## src/rtl/kun16_dm_arbiter.sv

```systemverilog
// KUN16 data-memory arbiter: shares one single-port DM between core load/store and debug port.
// Latency: stores 1 cycle, loads return 1 cycle after issue (core sees exactly one stall cycle).
// Backpressure: core held via c_stall while pending/denied; debug holds its request until d_gnt.
// Optional starvation guard for the debug port enabled by defining KUN16_ARB_STARVE_GUARD_EN.
module kun16_dm_arbiter #(
   parameter int AW           = 16,
   parameter int DW           = 16,
   parameter int STARVE_LIMIT = 4
) (
   input  logic          clk,
   input  logic          rst,
   input  logic          c_req,
   input  logic          c_wen,
   input  logic [AW-1:0] c_addr,
   input  logic [DW-1:0] c_wdata,
   output logic [DW-1:0] c_rdata,
   output logic          c_stall,
   input  logic          d_req,
   input  logic          d_wen,
   input  logic [AW-1:0] d_addr,
   input  logic [DW-1:0] d_wdata,
   output logic          d_gnt,
   output logic          d_rvalid,
   output logic [DW-1:0] d_rdata,
   output logic [AW-1:0] m_addr,
   output logic          m_wen,
   output logic [DW-1:0] m_wdata,
   input  logic [DW-1:0] m_rdata,
   output logic          owner
);

   typedef enum logic [0:0] {
      C_IDLE = 1'b0,
      C_DATA = 1'b1
   } c_state_t;

   c_state_t state, state_nxt;
   logic     core_want;
   logic     core_gnt;
   logic     dbg_gnt;
   logic     force_dbg;
   logic     rd_owner;   // 0: last load issued by core, 1: by debug

`ifdef KUN16_ARB_STARVE_GUARD_EN
   localparam logic [3:0] LIMIT = 4'(STARVE_LIMIT);
   logic [3:0] starve_cnt;

   // Count consecutive cycles debug asks but is refused; saturates instead of wrapping.
   always_ff @(posedge clk) begin
      if (!rst) begin
         starve_cnt <= '0;
      end else if (!d_req || d_gnt) begin
         starve_cnt <= '0;
      end else if (starve_cnt != 4'hF) begin
         starve_cnt <= starve_cnt + 4'd1;
      end
   end

   assign force_dbg = d_req && (starve_cnt == LIMIT);
`else
   logic [3:0] unused_limit;
   assign unused_limit = 4'(STARVE_LIMIT);
   assign force_dbg    = 1'b0;
`endif

   // Slot arbitration, core FSM next state and memory-port steering.
   always_comb begin
      core_want = c_req && (state == C_IDLE);
      core_gnt  = core_want && !force_dbg;
      dbg_gnt   = d_req && !core_gnt && rst;
      state_nxt = state;
      c_stall   = 1'b0;
      m_wen     = 1'b0;
      m_addr    = c_addr;
      m_wdata   = c_wdata;
      d_gnt     = 1'b0;
      owner     = 1'b0;
      case (state)
         C_IDLE: begin
            if (c_req) begin
               if (core_gnt && c_wen) begin
                  m_wen = 1'b1;
               end else if (core_gnt) begin
                  c_stall   = 1'b1;
                  state_nxt = C_DATA;
               end else begin
                  // denied by a forced debug slot: retry next cycle
                  c_stall = 1'b1;
               end
            end
         end
         C_DATA: begin
            // load data returns now; the slot itself is free for debug
            state_nxt = C_IDLE;
         end
         default: begin
            state_nxt = C_IDLE;
         end
      endcase
      if (dbg_gnt) begin
         d_gnt   = 1'b1;
         owner   = 1'b1;
         m_wen   = d_wen;
         m_addr  = d_addr;
         m_wdata = d_wdata;
      end
      if (!rst) begin
         m_wen   = 1'b0;
         c_stall = 1'b0;
         d_gnt   = 1'b0;
         owner   = 1'b0;
      end
   end

   // State register, debug read-valid pipeline and owner of the in-flight load.
   always_ff @(posedge clk) begin
      if (!rst) begin
         state    <= C_IDLE;
         d_rvalid <= 1'b0;
         rd_owner <= 1'b0;
      end else begin
         state    <= state_nxt;
         d_rvalid <= dbg_gnt && !d_wen;
         if (core_gnt && !c_wen) begin
            rd_owner <= 1'b0;
         end else if (dbg_gnt && !d_wen) begin
            rd_owner <= 1'b1;
         end
      end
   end

   // Returned read data is routed to exactly one requester, zero otherwise.
   assign c_rdata = ((state == C_DATA) && !rd_owner) ? m_rdata : '0;
   assign d_rdata = (d_rvalid && rd_owner) ? m_rdata : '0;

endmodule

```

## config.mk

```make
export PLATFORM = asap7
export DESIGN_NAME = kun16_dm_arbiter
export DESIGN_NICKNAME = d
export VERILOG_FILES = /design/src/rtl/kun16_dm_arbiter.sv
export SDC_FILE = /design/constraint.sdc
export NUM_CORES = 1
export LEC_CHECK = 0
export BUFFER_PORTS_ARGS = -buffer_cell BUFx2_ASAP7_75t_R
export CAP_MARGIN = 0
export CORE_MARGIN = 1.2
export CORE_UTILIZATION = 25
export CORNER = BC
export CTS_CLUSTER_SIZE = 8
export DETAILED_ROUTE_END_ITERATION = 12
export GPL_TIMING_DRIVEN = 0
export PLACE_DENSITY = 0.79
export SLEW_MARGIN = 20
export SYNTH_ARGS = -nofsm -noshare
export SYNTH_HDL_FRONTEND = slang
export SYNTH_SLANG_ARGS = --single-unit
```

## constraint.sdc

```tcl
# times in ps, capacitances in fF
create_clock -name clk -period 190 [get_ports clk]
set_clock_uncertainty 20 [all_clocks]
set_input_delay 9.5 -clock clk [delete_from_list [all_inputs] [get_ports clk]]
set_output_delay 9.5 -clock clk [all_outputs]
set_load 2 [all_outputs]
```

==> results of run 1 <==
-- cell families after synthesis --
| group | Yosys count | share of synthesized area, % |
|---|---|---|
| compound gates | 35 | 28.0 |
| buf+inv | 18 | 12.9 |
| flops | 3 | 6.86 |
| simple gates | 74 | 52.2 |
-- cell type report --
cell class                 instances  area (sq um)  area share, %
multi-input combinational        109          10.3           37.9
timing repair buffer             168          12.7           46.5
clock buffer                       4         0.292           1.07
buffer                            13          1.40           5.14
sequential                         3         0.875           3.21
inverter                           4         0.204          0.749
tap                               50          1.46           5.35
-- worst max-delay path: cells and delay by family (launching register included) --
| family | cells | cell delay (ps) |
|---|---|---|
| AOI/OAI and AO/OA | 1 | 12 |
| and+or+nand+nor | 2 | 43 |
| buffers and inverters | 2 | 37 |
| DFF | 1 | 46 |
-- power breakdown --
part | leakage [nW] | switching [mW] | internal (mW)
clock network | 0.174 | 0.0140 | 0.0275
logic | 18.0 | 0.0651 | 0.0999
registers | 0.491 | 0.000838 | 0.0250
total | 18.6 | 0.0799 | 0.152
-- metal layers --
| layer | vias up | global-route usage, % | share of wire (%) |
|---|---|---|---|
| M1 | 799 | - | - |
| M3 | 183 | 13.4 | 38 |
| M2 | 864 | 14.3 | 30 |
| M6 | 0 | 0 | 0 |
| M7 | - | 0 | 0 |
| M5 | 0 | 4.51 | 11 |
| M4 | 69 | 5.62 | 20 |
-- what timing repair did --
item                                    in CTS  in global routing
endpoints found under the setup margin      42                 55
pin swaps                                    2                  2
setup buffers                                5                  0
gates cloned                                 1                  0
gates resized for setup                     26                  3
hold endpoints to repair                     3                  0
hold buffers                                 8                  0
-- metrics by stage --
| stage | TNS (ps) | std cells | hold WS (ps) | util (%) | instance area [sq um] |
|---|---|---|---|---|---|
| 3_3_place_gp | 0 | 334 | 0.703 | 53.3 | 25.4 |
| 2_1_floorplan | 0 | 130 | -14.1 | - | 12.7 |
| 5_1_grt | -420 | 351 | 4.44 | 57.1 | 27.3 |
| 3_5_place_dp | 0 | 334 | 1.01 | 53.3 | 25.4 |
| 6_report | -118 | 351 | 2.78 | 57.1 | 27.3 |
| 4_1_cts | -135 | 352 | 2.73 | 56.9 | 27.2 |
-- sequential cells by signal, summed over array words and instances, names as in the netlist --
signal and flops:
d_rvalid 1, state 1, rd_owner 1
-- final timing paths --
kind | start | end | depth (start not counted)
worst min register to register | rd_owner | rd_owner | 3
worst max register to register | state | d_rvalid | 6
worst max-delay path | state | m_wdata[3] | 5
worst min-delay path | rst | rd_owner | 5
-- cell usage after synthesis --
cell / count
BUFx2: 3
AO21x2: 28
BUFx3: 5
AO21x1: 5
INVx1: 4
BUFx4f: 2
DFFHQNx1: 3
AND3x1: 50
AND2x2: 18
NOR2x1: 3
AOI211x1: 1
OA21x2: 1
NAND2x2: 2
AND2x4: 1
BUFx6f: 4
==> impl_metrics.json, run 1 <==
{
  "max_freq_mhz": 5130,
  "yosys_warnings": 1,
  "yosysUniqueCellTypes": 15,
  "place_ws_ps": 14.4,
  "place.gp.congestion": 0.513,
  "hold_violations": 0,
  "required_ps": 161,
  "ir_drop_v": 0.00152,
  "ys_ff_latch": 3,
  "vias": 1915,
  "overflow": 0,
  "cts_tree": "built",
  "clkLatencyLatePin_ps": 26,
  "final_cell_mix": "144 x BUFx2, 50 x AND3x1, 35 x BUFx3, 28 x AO21x2, 18 x AND2x2",
  "track_usage_pct": 7.63,
  "ys_seq_area_share_pct": 6.86,
  "layout_commonest_cell": "BUFx2",
  "synth_area_leaders": "AND3x1 34%, AO21x2 22%, AND2x2 12%",
  "worst_pin_slew_ps": 38.9,
  "critPathSlowestCell": "DFFHQNx1",
  "area_growth_pct": 114,
  "grt_pass1_wl_um": 894,
  "violations": "negative setup slack",
  "netlist_area_sq_um": 12.7,
  "finalWorstSetupSlack_ps": -4.96,
  "cpPeakStageDelay_ps": 46,
  "dieArea_sq_um": 91.0,
  "period_minus_slack_ps": 195,
  "hold_class": "primary input to flop",
  "finalCritPeriodShare_pct": 103,
  "reg2reg_slack_ps": 21,
  "rsz0062_at_grt": "yes",
  "drv_cap": 0,
  "grt_max_degree": 11,
  "total_power_mw": 0.232,
  "diodes": 0,
  "cp-start-kind": "flop",
  "firstDrtPassIters": 3,
  "nets": 388,
  "path_clk_slew_ps": 8,
  "crit_fanout": 10,
  "routed_wl_um": 595,
  "clock_path_buffers": 2,
  "ant_nets": 0,
  "status": "finished, violations left",
  "synth_top_cell_area_share_pct": 34.3,
  "route.detailed.drc": 0,
  "die_w_um": 9.54,
  "root_buffer": "BUFx2",
  "syn_nets": 216,
  "drv_slew": 0,
  "finalSetupViolCount": 37,
  "avgRoutedWirePerCell_um": 1.70,
  "routed_via_density": 5.46,
  "cts_buffers": 3,
  "start_util_pct": 26.7,
  "synth.largest_area_cell": "AND3x1",
  "syn_inst": 130,
  "wl_m4_um": 121,
  "arrival_ps": 165,
  "drtIter0Drc": 22,
  "cp_cell_sequence": "NAND2x2 -> BUFx3 -> AND3x1 -> AO21x2 -> BUFx2",
  "wl_m3_um": 225,
  "crit_type": "flop to output port",
  "synth.avg_cell_area_sq_um": 0.0980,
  "placeableCoreArea_sq_um": 47.7,
  "p_leak_nw": 18.6,
  "wl_m2_um": 180,
  "max-slew-margin-rel_pct": 87.8,
  "grt_pass1_vias": 1945,
  "ctsHtreeMaxLevel": 1,
  "ios": 155,
  "cts_sinks": 3,
  "power-per-cell-area_nw_per_um2": 8520,
  "detailed_place_hpwl_um": 522,
  "port_buffers": 154,
  "die_h_um": 9.54,
  "rows": 25,
  "drive_gt1_share_pct": 79.1,
  "n_fill_cell": 285,
  "crit_path_end_kind": "output port"
}
Note: power is estimated with default switching activity, not from simulation.
==> inputs of run 2 (changes only) <==
--- a/config.mk
+++ b/config.mk
@@ -10,10 +10,11 @@
 export CORE_MARGIN = 1.2
 export CORE_UTILIZATION = 25
 export CORNER = BC
+export CTS_BUF_LIST = BUFx8_ASAP7_75t_R BUFx16f_ASAP7_75t_R
 export CTS_CLUSTER_SIZE = 8
 export DETAILED_ROUTE_END_ITERATION = 12
 export GPL_TIMING_DRIVEN = 0
-export PLACE_DENSITY = 0.79
+export PLACE_DENSITY = 0.66
 export SLEW_MARGIN = 20
 export SYNTH_ARGS = -nofsm -noshare
 export SYNTH_HDL_FRONTEND = slang
==> impl_metrics.json, run 2 (synthesized netlist as in run 1, its figures left out) <==
{
  "status": "finished, violations left",
  "violations": "negative setup slack",
  "placeableCoreArea_sq_um": 47.7,
  "grt_max_degree": 11,
  "cts_tree": "built",
  "grt_pass1_vias": 1887,
  "setup-tns-final_ps": -274,
  "required_ps": 161,
  "ios": 155,
  "p_leak_nw": 19.1,
  "cts_buffers": 3,
  "final_area_sq_um": 27.6,
  "clkLatencyLatePin_ps": 30,
  "area_growth_pct": 117,
  "placedCellCount": 334,
  "max_freq_mhz": 5030,
  "hold_violations": 0,
  "cp-start-kind": "flop",
  "dieArea_sq_um": 91.0,
  "n_fill_cell": 265,
  "p_int_mw": 0.199,
  "avgRoutedWirePerCell_um": 1.80,
  "die_h_um": 9.54,
  "rows": 25,
  "seqPwrFrac_pct": 9.2,
  "start_util_pct": 26.7,
  "reg2reg_slack_ps": 31,
  "worst_pin_slew_ps": 39.1,
  "finalWorstSetupSlack_ps": -8.72,
  "ir_drop_v": 0.00367,
  "path_clk_slew_ps": 6,
  "ant_nets": 0,
  "ctsHtreeMaxLevel": 1,
  "period_minus_slack_ps": 199,
  "drv_cap": 0,
  "finalSetupViolCount": 45,
  "power_switching_mw": 0.0822,
  "drv_slew": 0,
  "total_power_mw": 0.281,
  "max-slew-margin-rel_pct": 87.8,
  "wl_m3_um": 219,
  "routed_via_density": 5.56,
  "power-per-cell-area_nw_per_um2": 10200,
  "fin_cells": 348,
  "die_w_um": 9.54,
  "wl_m4_um": 139,
  "drtIter0Drc": 67,
  "clock_path_buffers": 2,
  "hold_class": "primary input to flop",
  "root_buffer": "BUFx8",
  "final_cell_mix": "137 x BUFx2, 50 x AND3x1, 29 x BUFx3, 28 x AO21x2, 18 x AND2x2",
  "crit_type": "flop to output port",
  "vias": 1936,
  "arrival_ps": 169,
  "reg.largest.list": "d_rvalid x1, rd_owner x1, state x1",
  "detailed_place_hpwl_um": 544,
  "place.gp.congestion": 0.539,
  "grt_pass1_wl_um": 945,
  "port_buffers": 154,
  "route.detailed.drc": 0,
  "placed_area_sq_um": 25.4,
  "cts_sinks": 3,
  "p_sw_share_pct": 29.2,
  "post-route-util_pct": 57.9,
  "wl_m2_um": 204,
  "routed_wl_um": 627,
  "crit_fanout": 10,
  "clkPwrFrac_pct": 30.9,
  "combPwrFrac_pct": 59.9,
  "drive_gt1_share_pct": 78.5,
  "layout_commonest_cell": "BUFx2",
  "firstDrtPassIters": 2,
  "rsz0062_at_grt": "yes",
  "diodes": 0,
  "overflow": 0,
  "hold_ws_ps": 3.03,
  "crit_path_end_kind": "output port",
  "track_usage_pct": 8.15,
  "nets": 385,
  "place_ws_ps": 14.6,
  "finalCritPeriodShare_pct": 105
}
-- run 2: cell count changes in the layout (fill, tap and decap cells not counted), sizes merged --
cell,previous run,this run
BUF,185,181
INV,4,5
-- run 2: final cells by class --
cell class	count	area (sq um)	share of cell area, %
buffer	13	1.55	5.59
clock buffer	3	0.525	1.90
clock inverter	1	0.0437	0.158
inverter	4	0.219	0.791
multi-input combinational	109	10.3	37.4
sequential	3	0.875	3.16
tap	50	1.46	5.27
timing repair buffer	165	12.6	45.7
-- run 2: routing by layer --
metal | up-vias | GRT usage, % | share of wire, %
M5 | 0 | 5.08 | 10
M1 | 793 | - | -
M2 | 885 | 16.1 | 33
M6 | 0 | 0 | 0
M7 | - | 0 | 0
M4 | 56 | 6.89 | 22
M3 | 202 | 12.7 | 35
-- run 2: path summary, 6_finish.rpt --
check,startpoint,to,cells after the start
worst max-delay path,state,m_addr[3],5
worst min-delay path,rst,state,4
worst max register to register,state,rd_owner,5
worst min register to register,rd_owner,rd_owner,4
-- run 2: repair_timing --
| item | 4_1_cts | 5_1_grt |
|---|---|---|
| hold buffers | 8 | 0 |
| resized for setup | 21 | 21 |
| hold endpoints to repair | 3 | 0 |
| gates cloned | 1 | 0 |
| pin swaps | 2 | 2 |
| setup endpoints to repair | 52 | 50 |
| setup buffers | 2 | 0 |
-- run 2: power by group through the flow --
stage                     logic, mW  registers, mW  clock network, mW
after floorplan              0.0754         0.0261                  0
after global placement        0.152         0.0262                  0
after detailed placement      0.153         0.0262                  0
after CTS                     0.163         0.0259             0.0872
after global routing          0.176         0.0259             0.0900
final                         0.168         0.0258             0.0870
-- run 2: critical path, cell delays in order, from the launching register on --
cell      delay, ps
DFFHQNx1         45
NAND2x2          24
BUFx4f           22
AND3x1           19
AO21x2           12
BUFx3            13
==> inputs of run 3 (changes only) <==
--- a/config.mk
+++ b/config.mk
@@ -7,14 +7,13 @@
 export LEC_CHECK = 0
 export BUFFER_PORTS_ARGS = -buffer_cell BUFx2_ASAP7_75t_R
 export CAP_MARGIN = 0
-export CORE_MARGIN = 1.2
 export CORE_UTILIZATION = 25
 export CORNER = BC
 export CTS_BUF_LIST = BUFx8_ASAP7_75t_R BUFx16f_ASAP7_75t_R
 export CTS_CLUSTER_SIZE = 8
 export DETAILED_ROUTE_END_ITERATION = 12
 export GPL_TIMING_DRIVEN = 0
-export PLACE_DENSITY = 0.66
+export PLACE_DENSITY = 0.73
 export SLEW_MARGIN = 20
 export SYNTH_ARGS = -nofsm -noshare
 export SYNTH_HDL_FRONTEND = slang
==> impl_metrics.json, run 3 (synthesized netlist as in run 1, its figures left out) <==
{
  "track_usage_pct": 7.90,
  "overflow": 0,
  "nets": 387,
  "start_util_pct": 25.7,
  "vias": 1885,
  "ir_drop_v": 0.00276,
  "ctsHtreeMaxLevel": 1,
  "root_buffer": "BUFx8",
  "rows": 26,
  "detailed_place_hpwl_um": 478,
  "cts_buffers": 3,
  "placeableCoreArea_sq_um": 49.7,
  "avgRoutedWirePerCell_um": 1.60,
  "rsz0062_at_grt": "yes",
  "dieArea_sq_um": 83.5,
  "power-per-cell-area_nw_per_um2": 10100,
  "drive_gt1_share_pct": 78.7,
  "required_ps": 161,
  "die_w_um": 9.14,
  "routed_wl_um": 562,
  "startpoint": "state",
  "finalSetupViolCount": 43,
  "route.detailed.drc": 0,
  "die_h_um": 9.14,
  "drv_cap": 0,
  "drtIter0Drc": 40,
  "final_cell_mix": "139 x BUFx2, 50 x AND3x1, 33 x BUFx3, 28 x AO21x2, 18 x AND2x2",
  "firstDrtPassIters": 3,
  "worstRegToRegCells": 6,
  "drv_slew": 0,
  "violations": "negative setup slack",
  "grt_pass1_wl_um": 873,
  "r2r-start": "state",
  "placedCellCount": 336,
  "crit_end": "m_wdata[5]",
  "reg.largest.list": "d_rvalid x1, rd_owner x1, state x1",
  "arrival_ps": 167,
  "period_minus_slack_ps": 196,
  "max_freq_mhz": 5100,
  "routed_via_density": 5.36,
  "hold_violations": 0,
  "fin_cells": 352,
  "grt_pass1_vias": 1848,
  "clkLatencyLatePin_ps": 30,
  "path_clk_slew_ps": 6,
  "ant_nets": 0,
  "crit_fanout": 10,
  "grt_max_degree": 11,
  "cp-start-kind": "flop",
  "crit_type": "flop to output port",
  "cts_tree": "built",
  "worst_pin_slew_ps": 36.8,
  "reg2reg_slack_ps": 24,
  "finalWorstSetupSlack_ps": -6.08,
  "max-slew-margin-rel_pct": 88.5,
  "post-route-util_pct": 55.5,
  "finalCritPeriodShare_pct": 103,
  "diodes": 0,
  "port_buffers": 154,
  "hold_class": "primary input to flop",
  "status": "finished, violations left",
  "area_growth_pct": 116,
  "p_leak_nw": 18.9,
  "cts_sinks": 3,
  "ios": 155,
  "clock_path_buffers": 2,
  "place.gp.congestion": 0.528,
  "crit_path_end_kind": "output port",
  "layout_commonest_cell": "BUFx2",
  "worstReg2RegEnd": "d_rvalid"
}
==> run 3: cell types whose count changed in the layout (fill, tap and decap cells not counted), sizes merged <==
cell  delta
BUF      +2
==> run 3: report_power, final <==
| part | leakage (nW) | switching [mW] | internal [mW] |
|---|---|---|---|
| Combinational | 18.0 | 0.0650 | 0.0999 |
| Sequential | 0.491 | 0.000787 | 0.0250 |
| Clock | 0.473 | 0.0155 | 0.0720 |
==> run 3: layer usage <==
metal	wire [um]	global-route usage [%]	up-vias	part of all wire, %
M5	53	4.85	0	9.4
M1	-	-	797	-
M7	0	0	-	0
M4	82	4.45	66	15
M3	215	13.1	180	38
M2	210	16.8	842	37
M6	0	0	0	0
==> run 3: layout make-up <==
class                   instances  area (sq um)
plain buffers                  13          1.46
clock buffers                   3         0.525
clock inverters                 1        0.0437
fillers                       297          22.1
inverters                       4         0.204
multi-input cells             109          10.3
flip-flops and latches          3         0.875
well taps                      52          1.52
repair buffers                167          12.6
==> run 3: how the worst min path moves through the flow <==
stage	start	end	slack [ps]	cells past startpoint
finish	c_wen	rd_owner	2	5
global route	c_wen	rd_owner	4	5
CTS	d_wen	d_rvalid	4	5
detailed placement	d_wen	d_rvalid	1	2
global placement	d_wen	d_rvalid	1	2
floorplan	d_wen	d_rvalid	-14	1
==> run 3: metrics by stage <==
| stage | hold slack (ps) | power (mW) | area [sq um] | setup slack [ps] | setup TNS, ps |
|---|---|---|---|---|---|
| after floorplan | -14.1 | 0.102 | 12.7 | 31.5 | 0 |
| after global placement | 0.998 | 0.177 | 25.5 | 15.7 | 0 |
| after detailed placement | 1.22 | 0.178 | 25.5 | 16.1 | 0 |
| after CTS | 3.77 | 0.275 | 27.3 | -6.72 | -227 |
| after global routing | 4.39 | 0.287 | 27.6 | -11.9 | -417 |
| final | 2.43 | 0.278 | 27.6 | -6.08 | -192 |
==> run 3: critical path: stages, from the launching register on <==
cell and delay, ps:
DFFHQNx1 44, NAND2x2 23, BUFx4f 21, AND3x1 19, AO21x2 12, BUFx2 14
==> run 3: timing repair <==
item / in CTS / in global routing
hold buffers: 8 / 0
setup buffers: 4 / 0
cloned: 1 / 0
hold endpoints to repair: 3 / 0
setup endpoints to repair: 52 / 45
gates resized for setup: 13 / 19
pin swaps: 2 / 2
